==> src/rtl/readout_scan_ctrl.sv <==
// readout_scan_ctrl: scan sequencer for the READOUT counter datapath. Steps through the
// enabled ring oscillators, times clear/measure windows and presents captured counts.
`default_nettype none

module readout_scan_ctrl #(
   parameter int CNT_W      = 18,
   parameter int CLR_CYCLES = 4,
   parameter int WIN_BASE   = 16,
   parameter int WIN_W      = 12
) (
   input  logic             CLK_REF_IN,
   input  logic             RESET,
   input  logic             START,
   input  logic             CONTINUOUS,
   input  logic [3:0]       CH_MASK,
   input  logic [2:0]       SAMPLE_SEL_CFG,
   input  logic [4:0]       TOTAL_CFG,
   input  logic             STOP,
   input  logic [CNT_W-1:0] CNT_1,
   input  logic [CNT_W-1:0] CNT_2,
   output logic             RO_RESET,
   output logic [1:0]       CLK_RO_SEL,
   output logic [2:0]       SAMPLE_SEL,
   output logic [4:0]       TOTAL,
   output logic             RES_VALID,
   input  logic             RES_READY,
   output logic [1:0]       RES_CH,
   output logic [CNT_W-1:0] RES_CNT_1,
   output logic [CNT_W-1:0] RES_CNT_2,
   output logic             BUSY,
   output logic             OVF
);

   typedef enum logic [2:0] {
      S_IDLE    = 3'd0,
      S_CLEAR   = 3'd1,
      S_MEASURE = 3'd2,
      S_CAPTURE = 3'd3,
      S_PRESENT = 3'd4
   } state_t;

   localparam logic [WIN_W-1:0] CLR_LAST = WIN_W'(CLR_CYCLES - 1);
   localparam logic [WIN_W-1:0] WIN_UNIT = WIN_W'(WIN_BASE);

   state_t           state;
   logic [3:0]       mask_q;
   logic             cont_q;
   logic             stop_pend;
   logic [WIN_W-1:0] timer;

   logic [1:0]       start_ch;
   logic [1:0]       wrap_ch;
   logic [1:0]       next_ch;
   logic             next_found;
   logic [WIN_W-1:0] win_last;
   logic             stop_now;
   logic             end_scan;

   // Lowest set bit of the incoming mask: first channel of a new scan.
   always_comb begin
      start_ch = 2'd0;
      for (int i = 3; i >= 0; i--) begin
         if (CH_MASK[i]) start_ch = 2'(i);
      end
   end

   // Next enabled channel above the current one, plus the wrap target.
   always_comb begin
      wrap_ch    = 2'd0;
      next_ch    = 2'd0;
      next_found = 1'b0;
      for (int i = 3; i >= 0; i--) begin
         if (mask_q[i]) begin
            wrap_ch = 2'(i);
            if (i > int'(CLK_RO_SEL)) begin
               next_ch    = 2'(i);
               next_found = 1'b1;
            end
         end
      end
   end

   assign win_last = (WIN_UNIT << SAMPLE_SEL) - WIN_W'(1);
   assign stop_now = stop_pend | STOP;
   assign end_scan = stop_now | (~next_found & ~cont_q);

   always_ff @(posedge CLK_REF_IN) begin
      if (!RESET) begin
         state      <= S_IDLE;
         mask_q     <= 4'd0;
         cont_q     <= 1'b0;
         stop_pend  <= 1'b0;
         timer      <= '0;
         RO_RESET   <= 1'b0;
         CLK_RO_SEL <= 2'd0;
         SAMPLE_SEL <= 3'd0;
         TOTAL      <= 5'd0;
         RES_VALID  <= 1'b0;
         RES_CH     <= 2'd0;
         RES_CNT_1  <= '0;
         RES_CNT_2  <= '0;
         BUSY       <= 1'b0;
         OVF        <= 1'b0;
      end else begin
         if (state != S_IDLE && STOP) stop_pend <= 1'b1;

         case (state)
            S_IDLE: begin
               RO_RESET  <= 1'b0;
               stop_pend <= 1'b0;
               if (START && CH_MASK != 4'd0) begin
                  mask_q     <= CH_MASK;
                  cont_q     <= CONTINUOUS;
                  SAMPLE_SEL <= SAMPLE_SEL_CFG;
                  TOTAL      <= TOTAL_CFG;
                  OVF        <= 1'b0;
                  CLK_RO_SEL <= start_ch;
                  timer      <= CLR_LAST;
                  BUSY       <= 1'b1;
                  state      <= S_CLEAR;
               end
            end

            S_CLEAR: begin
               if (timer == '0) begin
                  RO_RESET <= 1'b1;
                  timer    <= win_last;
                  state    <= S_MEASURE;
               end else begin
                  timer <= timer - WIN_W'(1);
               end
            end

            S_MEASURE: begin
               if (timer == '0) state <= S_CAPTURE;
               else             timer <= timer - WIN_W'(1);
            end

            S_CAPTURE: begin
               RES_CNT_1 <= CNT_1;
               RES_CNT_2 <= CNT_2;
               RES_CH    <= CLK_RO_SEL;
               RES_VALID <= 1'b1;
               if ((&CNT_1) || (&CNT_2)) OVF <= 1'b1;
               state <= S_PRESENT;
            end

            S_PRESENT: begin
               if (RES_READY) begin
                  RES_VALID <= 1'b0;
                  RO_RESET  <= 1'b0;
                  if (end_scan) begin
                     BUSY      <= 1'b0;
                     stop_pend <= 1'b0;
                     state     <= S_IDLE;
                  end else begin
                     // Single-bit masks land here via wrap_ch and repeat the same channel.
                     CLK_RO_SEL <= next_found ? next_ch : wrap_ch;
                     timer      <= CLR_LAST;
                     state      <= S_CLEAR;
                  end
               end
            end

            default: begin
               RO_RESET  <= 1'b0;
               RES_VALID <= 1'b0;
               BUSY      <= 1'b0;
               stop_pend <= 1'b0;
               state     <= S_IDLE;
            end
         endcase
      end
   end

endmodule

`default_nettype wire

==> config.mk <==
export PLATFORM = asap7
export DESIGN_NAME = readout_scan_ctrl
export DESIGN_NICKNAME = d
export VERILOG_FILES = /design/src/rtl/readout_scan_ctrl.sv
export SDC_FILE = /design/constraint.sdc
export NUM_CORES = 1
export LEC_CHECK = 0
export BUFFER_PORTS_ARGS = -buffer_cell BUFx4_ASAP7_75t_R
export CORE_ASPECT_RATIO = 0.7
export CORE_MARGIN = 1
export CORE_UTILIZATION = 50
export CORNER = WC
export DETAILED_ROUTE_END_ITERATION = 7
export PLACE_DENSITY = 0.84
export SLEW_MARGIN = 20
export SYNTH_ARGS = -nofsm -noshare
export SYNTH_HDL_FRONTEND = slang
export SYNTH_SLANG_ARGS = --single-unit
export TNS_END_PERCENT = 100
==> constraint.sdc <==
# times in ps, capacitances in fF
create_clock -name CLK_REF_IN -period 430 [get_ports CLK_REF_IN]
set_input_delay 43 -clock CLK_REF_IN [delete_from_list [all_inputs] [get_ports CLK_REF_IN]]
set_output_delay 43 -clock CLK_REF_IN [all_outputs]
set_load 1 [all_outputs]
==> results of run 1 <==
## sequential cells by signal (all words and copies together), names as in the netlist
name and flops:
RES_CNT_1 18, stop_pend 1, CLK_RO_SEL 2, OVF 1, timer 12, state 3, RES_CNT_2 18, RES_CH 2
RES_VALID 1, TOTAL 5, RO_RESET 1, mask_q 4, BUSY 1, SAMPLE_SEL 3, cont_q 1
## metrics by stage
| step | hold WS, ps | setup TNS [ps] | cell area [um2] | setup slack [ps] | instances |
|---|---|---|---|---|---|
| global placement | 96.4 | -12.4 | 67.1 | -7.17 | 616 |
| floorplan | 60.5 | -270 | 57.9 | -32.5 | 488 |
| detailed placement | 100 | -54.6 | 67.1 | -16.0 | 616 |
| global route | 0.0672 | -30.4 | 70.7 | -10.1 | 651 |
| CTS | 0.233 | 0 | 69.4 | 2.04 | 634 |
| finish | 6.32 | 0 | 70.7 | 0.488 | 651 |
## final timing paths
check | startpoint | to | slack [ps] | cells past startpoint
worst min-delay path | CONTINUOUS | cont_q$_SDFFE_PN0P_ | 6 | 2
worst max register to register | timer[7]$_SDFFE_PN0P_ | timer[10]$_SDFFE_PN0P_ | 0.5 | 7
worst min register to register | RES_VALID$_SDFFE_PN0P_ | RES_VALID$_SDFFE_PN0P_ | 100 | 2
worst max-delay path | timer[7]$_SDFFE_PN0P_ | timer[10]$_SDFFE_PN0P_ | 0.5 | 7
## synth_stat cells (8+ instances only)
cell type   n
DFFHQNx1   73
BUFx2      81
NAND2x1    16
OA211x2    62
OA21x2      8
INVx1      75
AND3x1     12
AND2x2      8
NOR2x1      8
AO21x1     69
AND4x1      9
AO32x1      8
## routing by layer
layer,up-vias,track usage,wire length [um]
M5,0,0.0339,51
M7,-,0,0
M4,70,0.0435,167
M2,2466,0.222,495
M1,1812,-,-
M3,352,0.179,594
M6,0,0,0
## kinds of logic after synthesis
family | Yosys count
xor+xnor | 3
buf+inv | 167
flops | 73
simple gates | 76
compound gates | 169
## final cells by class
class | instances | area [um2]
clock inverters | 5 | 0.539
flip-flops and latches | 73 | 21.3
multi-input cells | 248 | 26.2
well taps | 66 | 1.92
fillers | 604 | 43.4
repair buffers | 173 | 16.0
inverters | 75 | 3.28
clock buffers | 11 | 1.47
## worst max-delay path: cells and delay by family, from the launching register on
kind / cells / cell delay (ps)
DFF: 1 / 89
buffers and inverters: 1 / 32
AOI/OAI and AO/OA: 1 / 35
and+or+nand+nor: 5 / 252
## power by group through the flow
stage / registers [mW] / clock network [mW] / logic (mW)
6_report: 0.225 / 0.121 / 0.344
3_3_place_gp: 0.233 / 0 / 0.323
4_1_cts: 0.226 / 0.121 / 0.333
2_1_floorplan: 0.235 / 0 / 0.263
3_5_place_dp: 0.233 / 0 / 0.327
5_1_grt: 0.227 / 0.127 / 0.359
## repair_timing
item / CTS / global route
pin swaps: 2 / 5
hold endpoints to repair: 0 / 13
setup buffers: 2 / 5
gates resized for setup: 3 / 2
setup endpoints to repair: 7 / 7
hold buffers: 0 / 12
==> impl_results.md, run 1 <==
* Status: finished, final reports clean
* # setup viols final at 0
* Die width at 14.9 um
* Num Clock Sinks at 73
* Combinational family with the most area after synthesis: compound AO/OA/AOI/OAI gates
* Slowest cell on crit path: DFFHQNx1
* Leakage at 1050 nW
* Most area-hungry cell type in the Yosys netlist: DFFHQNx1
* Commonest non-fill, non-tap cells in the layout: BUFx4 (114), INVx1 (75), DFFHQNx1 (72)
* Grt total ovfl at 0
* Pwr Total at 690 uW
* Die area at 163 um2
* Finished Core Util at 0.620
* Min cycle time layout at 430 ps
* Peak fanout along the critical path at 7
* First-pass GRT wire length at 2090 um
* Count of cell types in the netlist at 33
* Number of synthesis warnings at 1
* Clock Skews at 6.00 ps
* Combinational power share at 0.499
* Top area cells in the synthesized netlist: DFFHQNx1 (37%), OA211x2 (12%), AO21x1 (10%)
* Core area at 114 um2
* Placer Congestion at 0.575
* Endpoint class of the critical path: flop
* Clock power frac at 0.175
* Avg WL per Cell at 2.01 um
* Post-synthesis compound-gate area fraction at 0.312
* Xor/xnor share of the synthesized area at 0.00831
* Starting Density at 0.508
* H-tree Lvls at 3
* N_diodes at 0
* DRT Pass-1 Iters at 4
* Critical Path Max Stage Delay at 89 ps
* Int Power at 455 uW
* Clock transition at path regs at 39 ps
* Top_reg_cell synth: DFFHQNx1
* Maximum vdd drop at 3570 uV
* DRT Wirelength at 1310 um
* Least-Margin Pin Slew at 136 ps
* Area growth syn-to-layout at 22.1%
* RSZ-0062 raised after global routing: yes
* Post-Syn Instances at 488
* Fmax at 2330 MHz
* ANT nets after route at 0
* Count of pins over their slew limit at 0
* DR vias/cell at 7.22
* Clock Tree Buf Depth at 2
* Crit-path cells: AND4x1, AND5x2, BUFx6f, AND4x2, AND3x1, OR2x2, AO32x1
* Sequential share of the synthesized area at 0.368
* Flop pwr share at 0.326
* CP arrival at 502 ps
* Setup CP Type: reg -> reg
* Syn_nets at 542
* PD cells at 9770 nW/um2
* Vias in the first global route at 4,355
* Clock buffers created by TritonCTS at 9
* Number of remaining DRC errors at 0
* Slew margin rel. at 0.575
* Max-Cap Viols at 0
* Die height at 11.0 um
* Latest clock arrival within the worst-skew pair at 94 ps
* Switch Pwr at 234 uW
* Layout Nets at 634
* Most common cell after layout, fill and taps aside: BUFx4
* Cell row count at 33
* 1st-iter DRT viols at 130
* Via count at 4,700
* Port Buffers at 105
* Post-synth ARST share at 0
* DP HPWL at 985 um
* Post-synthesis adder-cell area fraction at 0
* IO Count at 106
* Simple-gate share of the synthesized area at 0.131
* Largest net degree at the start of global routing at 44
* Final Cycle Share at 0.999
* GRT Overall Usage at 0.0974
* Worst EP required at 503 ps
* Sw frac at 0.339
* Share of cells above drive strength 1 at 0.482
* Root Driver: BUFx4
* CTS tree: done
* Syn Std Cell Area at 57.9 um2
* Post-synth top area share at 0.368
* Synthesis-stage register bit count at 73
* Average size of a mapped cell at 0.119 um2
* Hold Path Class: in -> reg
* Final Hold Fails at 0
* Nature of the critical path startpoint: flop
Power figures use the tool's default switching activity.
==> run 2, diff against run 1 <==
- CAP_MARGIN: default -> 20
- CORE_MARGIN: 1 -> 2
==> run 2 against run 1 <==
Compared with the run above:
- the run now ends with negative setup slack unresolved
- final area down 1.6%
- flip-flop and latch count unchanged
- global-route usage fell by 1.9 points
- largest cell class unchanged
- cell count decreased by 2.0%
- sequential share of layout area is 0.49 points higher
- core utilization up 0.92 points
- wire length up 8.9%
- register-to-register slack got worse by 4 ps
- clock power decreased by 12%
==> impl_results.md, run 2 (same netlist as run 1, synthesis figures left out) <==
* Status: finished with violations
* Failing checks: negative setup slack
* Setup CP Type: reg -> reg
* DP HPWL at 1100 um
* # setup viols final at 2
* Number of remaining DRC errors at 0
* Max-Cap Viols at 0
* Leakage at 1030 nW
* 1st-iter DRT viols at 179
* RSZ-0062 raised after global routing: yes
* Grt total ovfl at 0
* Clock Skews at 5.67 ps
* Top flop regs: RES_CNT_1 x18, RES_CNT_2 x18, timer x12
* Min-delay src: CONTINUOUS
* Port Buffers at 105
* Die area at 219 um2
* CTS tree: done
* Fillers at 563
* Avg WL per Cell at 2.23 um
* H-tree Lvls at 3
* DRT Wirelength at 1420 um
* IO Count at 106
* Maximum vdd drop at 2600 uV
* Starting Density at 0.523
* Post-DP Area at 67.1 um2
* Count of pins over their slew limit at 0
* Reg-to-Reg Start: timer[3]$_SDFFE_PN0P_
* Placer Congestion at 0.602
* GRT Overall Usage at 0.0786
* Most common cell after layout, fill and taps aside: BUFx4
* Nature of the critical path startpoint: flop
* Final Cycle Share at 1.01
* Clock Tree Buf Depth at 2
* Final Hold Fails at 0
* Via count at 4,707
* Clock transition at path regs at 35 ps
* Area growth syn-to-layout at 20.2%
* CP arrival at 505 ps
* ANT nets after route at 0
* Root Driver: BUFx4
* Pre-CTS setup slack at -7.61 ps
* Peak fanout along the critical path at 7
* Latest clock arrival within the worst-skew pair at 92 ps
* First-pass GRT wire length at 2210 um
* Vias in the first global route at 4,346
* Min cycle time layout at 433 ps
* N_diodes at 0
* Least-Margin Pin Slew at 173 ps
* Critical Path Start: timer[3]$_SDFFE_PN0P_
* Cell row count at 32
* Slew margin rel. at 0.458
* Fmax at 2310 MHz
* Final WS setup at -3.07 ps
* Die width at 16.9 um
* Clock buffers created by TritonCTS at 9
* PD cells at 9750 nW/um2
* Num Clock Sinks at 73
* DRT Pass-1 Iters at 4
* Layout Nets at 623
* Largest net degree at the start of global routing at 49
* Hold Path Class: in -> reg
* Final instance area at 69.5 um2
* DR vias/cell at 7.38
* Share of cells above drive strength 1 at 0.472
* Die height at 13.0 um
* Commonest non-fill, non-tap cells in the layout: BUFx4 (114), INVx1 (75), DFFHQNx1 (72)
* Endpoint class of the critical path: flop
* Worst EP required at 502 ps
* Core area at 111 um2
[run 2: report_power, final]
part	total, mW	switching, mW	leakage [nW]	internal, mW
logic	0.346	0.159	811	0.186
registers	0.226	0.0146	191	0.211
clock network	0.106	0.0544	27.7	0.0511
total	0.678	0.228	1030	0.449
[run 2: cell type report]
cell class,instances,area (um2),area share
Timing Repair Buffer,162,15.3,0.219
Sequential cell,73,21.3,0.306
Clock inverter,1,0.0729,0.00105
Tap cell,64,1.87,0.0268
Inverter,75,3.28,0.0472
Clock buffer,15,1.62,0.0233
Multi-Input combinational cell,248,26.2,0.376
[run 2: routing by layer]
metal	vias up	GRT usage	routed length [um]
M1	1790	-	-
M2	2470	0.165	505
M3	375	0.145	641
M4	72	0.0482	210
M5	0	0.0265	67
M6	0	0	0
M7	-	0	0
[run 2: path summary, 6_finish.rpt]
path | endpoint | slack [ps] | cells after the start
max reg2reg | timer[6]$_SDFFE_PN0P_ | -3 | 7
min | cont_q$_SDFFE_PN0P_ | 9 | 2
max | timer[6]$_SDFFE_PN0P_ | -3 | 7
min reg2reg | RES_VALID$_SDFFE_PN0P_ | 98 | 2
[run 2: what timing repair did]
action,4_1_cts,5_1_grt
hold endpoints to repair,0,2
setup buffers,4,3
setup endpoints to repair,7,6
gates resized for setup,2,3
pin swaps,2,10
hold buffers,0,1
[run 2: worst max-delay path: stages, from the launching register on]
cell,delay (ps)
DFFHQNx1,89
AND5x2,69
AND5x2,56
BUFx6f,32
OA21x2,31
AO221x1,52
AO221x1,42
OA211x2,40
[run 2: through the flow]
stage	setup TNS, ps	hold WS (ps)	instances	total power, mW	util
finish	-3.70	9.33	638	0.678	0.629
floorplan	-270	60.5	488	0.498	-
global route	-26.5	2.44	638	0.699	0.629
CTS	0	2.18	634	0.670	0.626
detailed placement	-20.5	98.9	614	0.562	0.607
global placement	-0.706	96.2	614	0.557	0.607
==> run 3, diff against run 2 <==
- CORE_UTILIZATION: 50 -> 59
- PLACE_DENSITY: 0.84 -> 0.92
- clock period: 430 -> 560 ps (I/O delays scaled with it)
==> run 3 against run 2 <==
Compared with the run above:
- the flow now finishes without violations
- sequential power shrank 20%
- combinational power shrank 36%
- critical endpoint is now timer[8]$_SDFFE_PN0P_
- sequential share of layout area grew 1.9 points
==> impl_results.md, run 3 (same netlist as run 1, synthesis figures left out) <==
* Status: finished, final reports clean
* Top flop regs: RES_CNT_1 x18, RES_CNT_2 x18, timer x12
* Layout Nets at 573
* Hold bufs inserted after CTS at 0
* Cell row count at 30
* Post_cts resized at 0
* PD cells at 7370 nW/um2
* Worst EP required at 631 ps
* Clock transition at path regs at 34 ps
* Largest net degree at the start of global routing at 73
* Min-Delay Endpoint: RES_VALID$_SDFFE_PN0P_
* Setup CP Type: reg -> reg
* H-tree Lvls at 3
* Number of remaining DRC errors at 0
* Via count at 4,408
* Crit-path leading delay family: simple AND/OR/NAND/NOR gates
* Max-Cap Viols at 0
* Min-delay src: RES_READY
* CTS tree: done
* Post-CTS Setup Inserts at 0
* DRT Pass-1 Iters at 4
* Port Buffers at 105
* R2r setup slk at 40 ps
* Finished Core Util at 0.687
* IO Count at 106
* Latest clock arrival within the worst-skew pair at 92 ps
* R2R depth at 7
* Min cycle time layout at 520 ps
* Root Driver: BUFx4
* DR vias/cell at 7.55
* Final Cycle Share at 0.929
* # setup viols final at 0
* Starting Density at 0.607
* Die height at 12.3 um
* Die area at 195 um2
* CP bufs+invs at 1
* Clock Tree Buf Depth at 2
* DP HPWL at 1020 um
* Cells on Worst Hold Path at 3
* GRT Overall Usage at 0.0822
* Endpoint class of the critical path: flop
* CP arrival at 591 ps
* Least-Margin Pin Slew at 224 ps
* Maximum vdd drop at 1790 uV
* Placer Congestion at 0.570
* Leakage at 954 nW
* Critical Path Max Stage Delay at 109 ps
* Avg WL per Cell at 2.28 um
* Peak fanout along the critical path at 10
* Vias in the first global route at 3,932
* Reg-to-Reg Start: timer[3]$_SDFFE_PN0P_
* Clock buffers created by TritonCTS at 9
* Nature of the critical path startpoint: flop
* Die width at 15.8 um
* Slowest cell on crit path: DFFHQNx1
* Grt total ovfl at 0
* First-pass GRT wire length at 2040 um
* DRT Wirelength at 1330 um
* Hold Path Class: in -> reg
* CP most frequent cell: AND5x2
* ANT nets after route at 0
* Reg2reg end: timer[8]$_SDFFE_PN0P_
* Count of pins over their slew limit at 0
* Final Hold Fails at 0
* Area growth syn-to-layout at 13.1%
* Crit-path cells: AND5x2, AND5x2, OA211x2, AOI211x1, BUFx2, OAI21x1, AO32x1
* 1st-iter DRT viols at 98
* Clock Skews at 5.78 ps
* Slew margin rel. at 0.299
* Fmax at 1920 MHz
* Num Clock Sinks at 73
* Commonest non-fill, non-tap cells in the layout: BUFx4 (114), INVx1 (75), DFFHQNx1 (72)
* N_diodes at 0
* Share of cells above drive strength 1 at 0.422
* RSZ-0062 raised after global routing: no
* Fin Setup TNS at 0 ps
* Core area at 95.4 um2
* Most common cell after layout, fill and taps aside: BUFx4
[run 3: changes by cell type in the layout (fill, tap and decap cells not counted)]
cell / delta
INVx3: +1
BUFx3: -6
BUFx2: -43
BUFx6f: -4
BUFx5: +1
INVx5: +1
[run 3: worst max path at each step]
stage / to / depth (start not counted) / start
2_1_floorplan: timer[1]$_SDFFE_PN0P_ / 7 / timer[3]$_SDFFE_PN0P_
4_1_cts: timer[10]$_SDFFE_PN0P_ / 7 / timer[3]$_SDFFE_PN0P_
3_3_place_gp: timer[8]$_SDFFE_PN0P_ / 7 / timer[3]$_SDFFE_PN0P_
3_5_place_dp: timer[10]$_SDFFE_PN0P_ / 7 / timer[3]$_SDFFE_PN0P_
6_report: timer[8]$_SDFFE_PN0P_ / 7 / timer[3]$_SDFFE_PN0P_
5_1_grt: timer[10]$_SDFFE_PN0P_ / 7 / timer[3]$_SDFFE_PN0P_
[run 3: worst min-delay path, delay by kind of cell]
kind,cells,cell delay (ps)
AO/OA/AOI/OAI,1,14
AND/OR/NAND/NOR,1,28
buffers and inverters,1,33
[run 3: through the flow]
| stage | setup slack [ps] | hold slack, ps | power (mW) | instance area [um2] | std cells |
|---|---|---|---|---|---|
| floorplan | 80.7 | 73.5 | 0.382 | 57.9 | 488 |
| global placement | 60.6 | 96.5 | 0.399 | 63.8 | 568 |
| detailed placement | 48.9 | 99.4 | 0.404 | 63.8 | 568 |
| CTS | 45.5 | 14.3 | 0.481 | 65.5 | 584 |
| global route | 23.7 | 11.7 | 0.498 | 65.5 | 584 |
| finish | 39.9 | 17.5 | 0.482 | 65.5 | 584 |
[run 3: cell type report]
class | count | area [um2]
Fill cell | 483 | 29.9
Inverter | 75 | 3.28
Multi-Input combinational cell | 248 | 26.2
Timing Repair Buffer | 112 | 11.3
Sequential cell | 73 | 21.3
Tap cell | 60 | 1.75
Clock buffer | 13 | 1.47
Clock inverter | 3 | 0.248
[run 3: power by group]
part           switching [mW]  total (mW)  internal [mW]  leakage (nW)
registers              0.0181       0.180          0.162           191
logic                   0.104       0.221          0.116           734
clock network          0.0430      0.0811         0.0381          28.6
total                   0.165       0.482          0.316           954
[run 3: metal layers]
layer  GRT usage  wire length, um
M7             0                0
M4        0.0543              207
M5        0.0263               65
M3         0.145              577
M2         0.180              483
M6             0                0
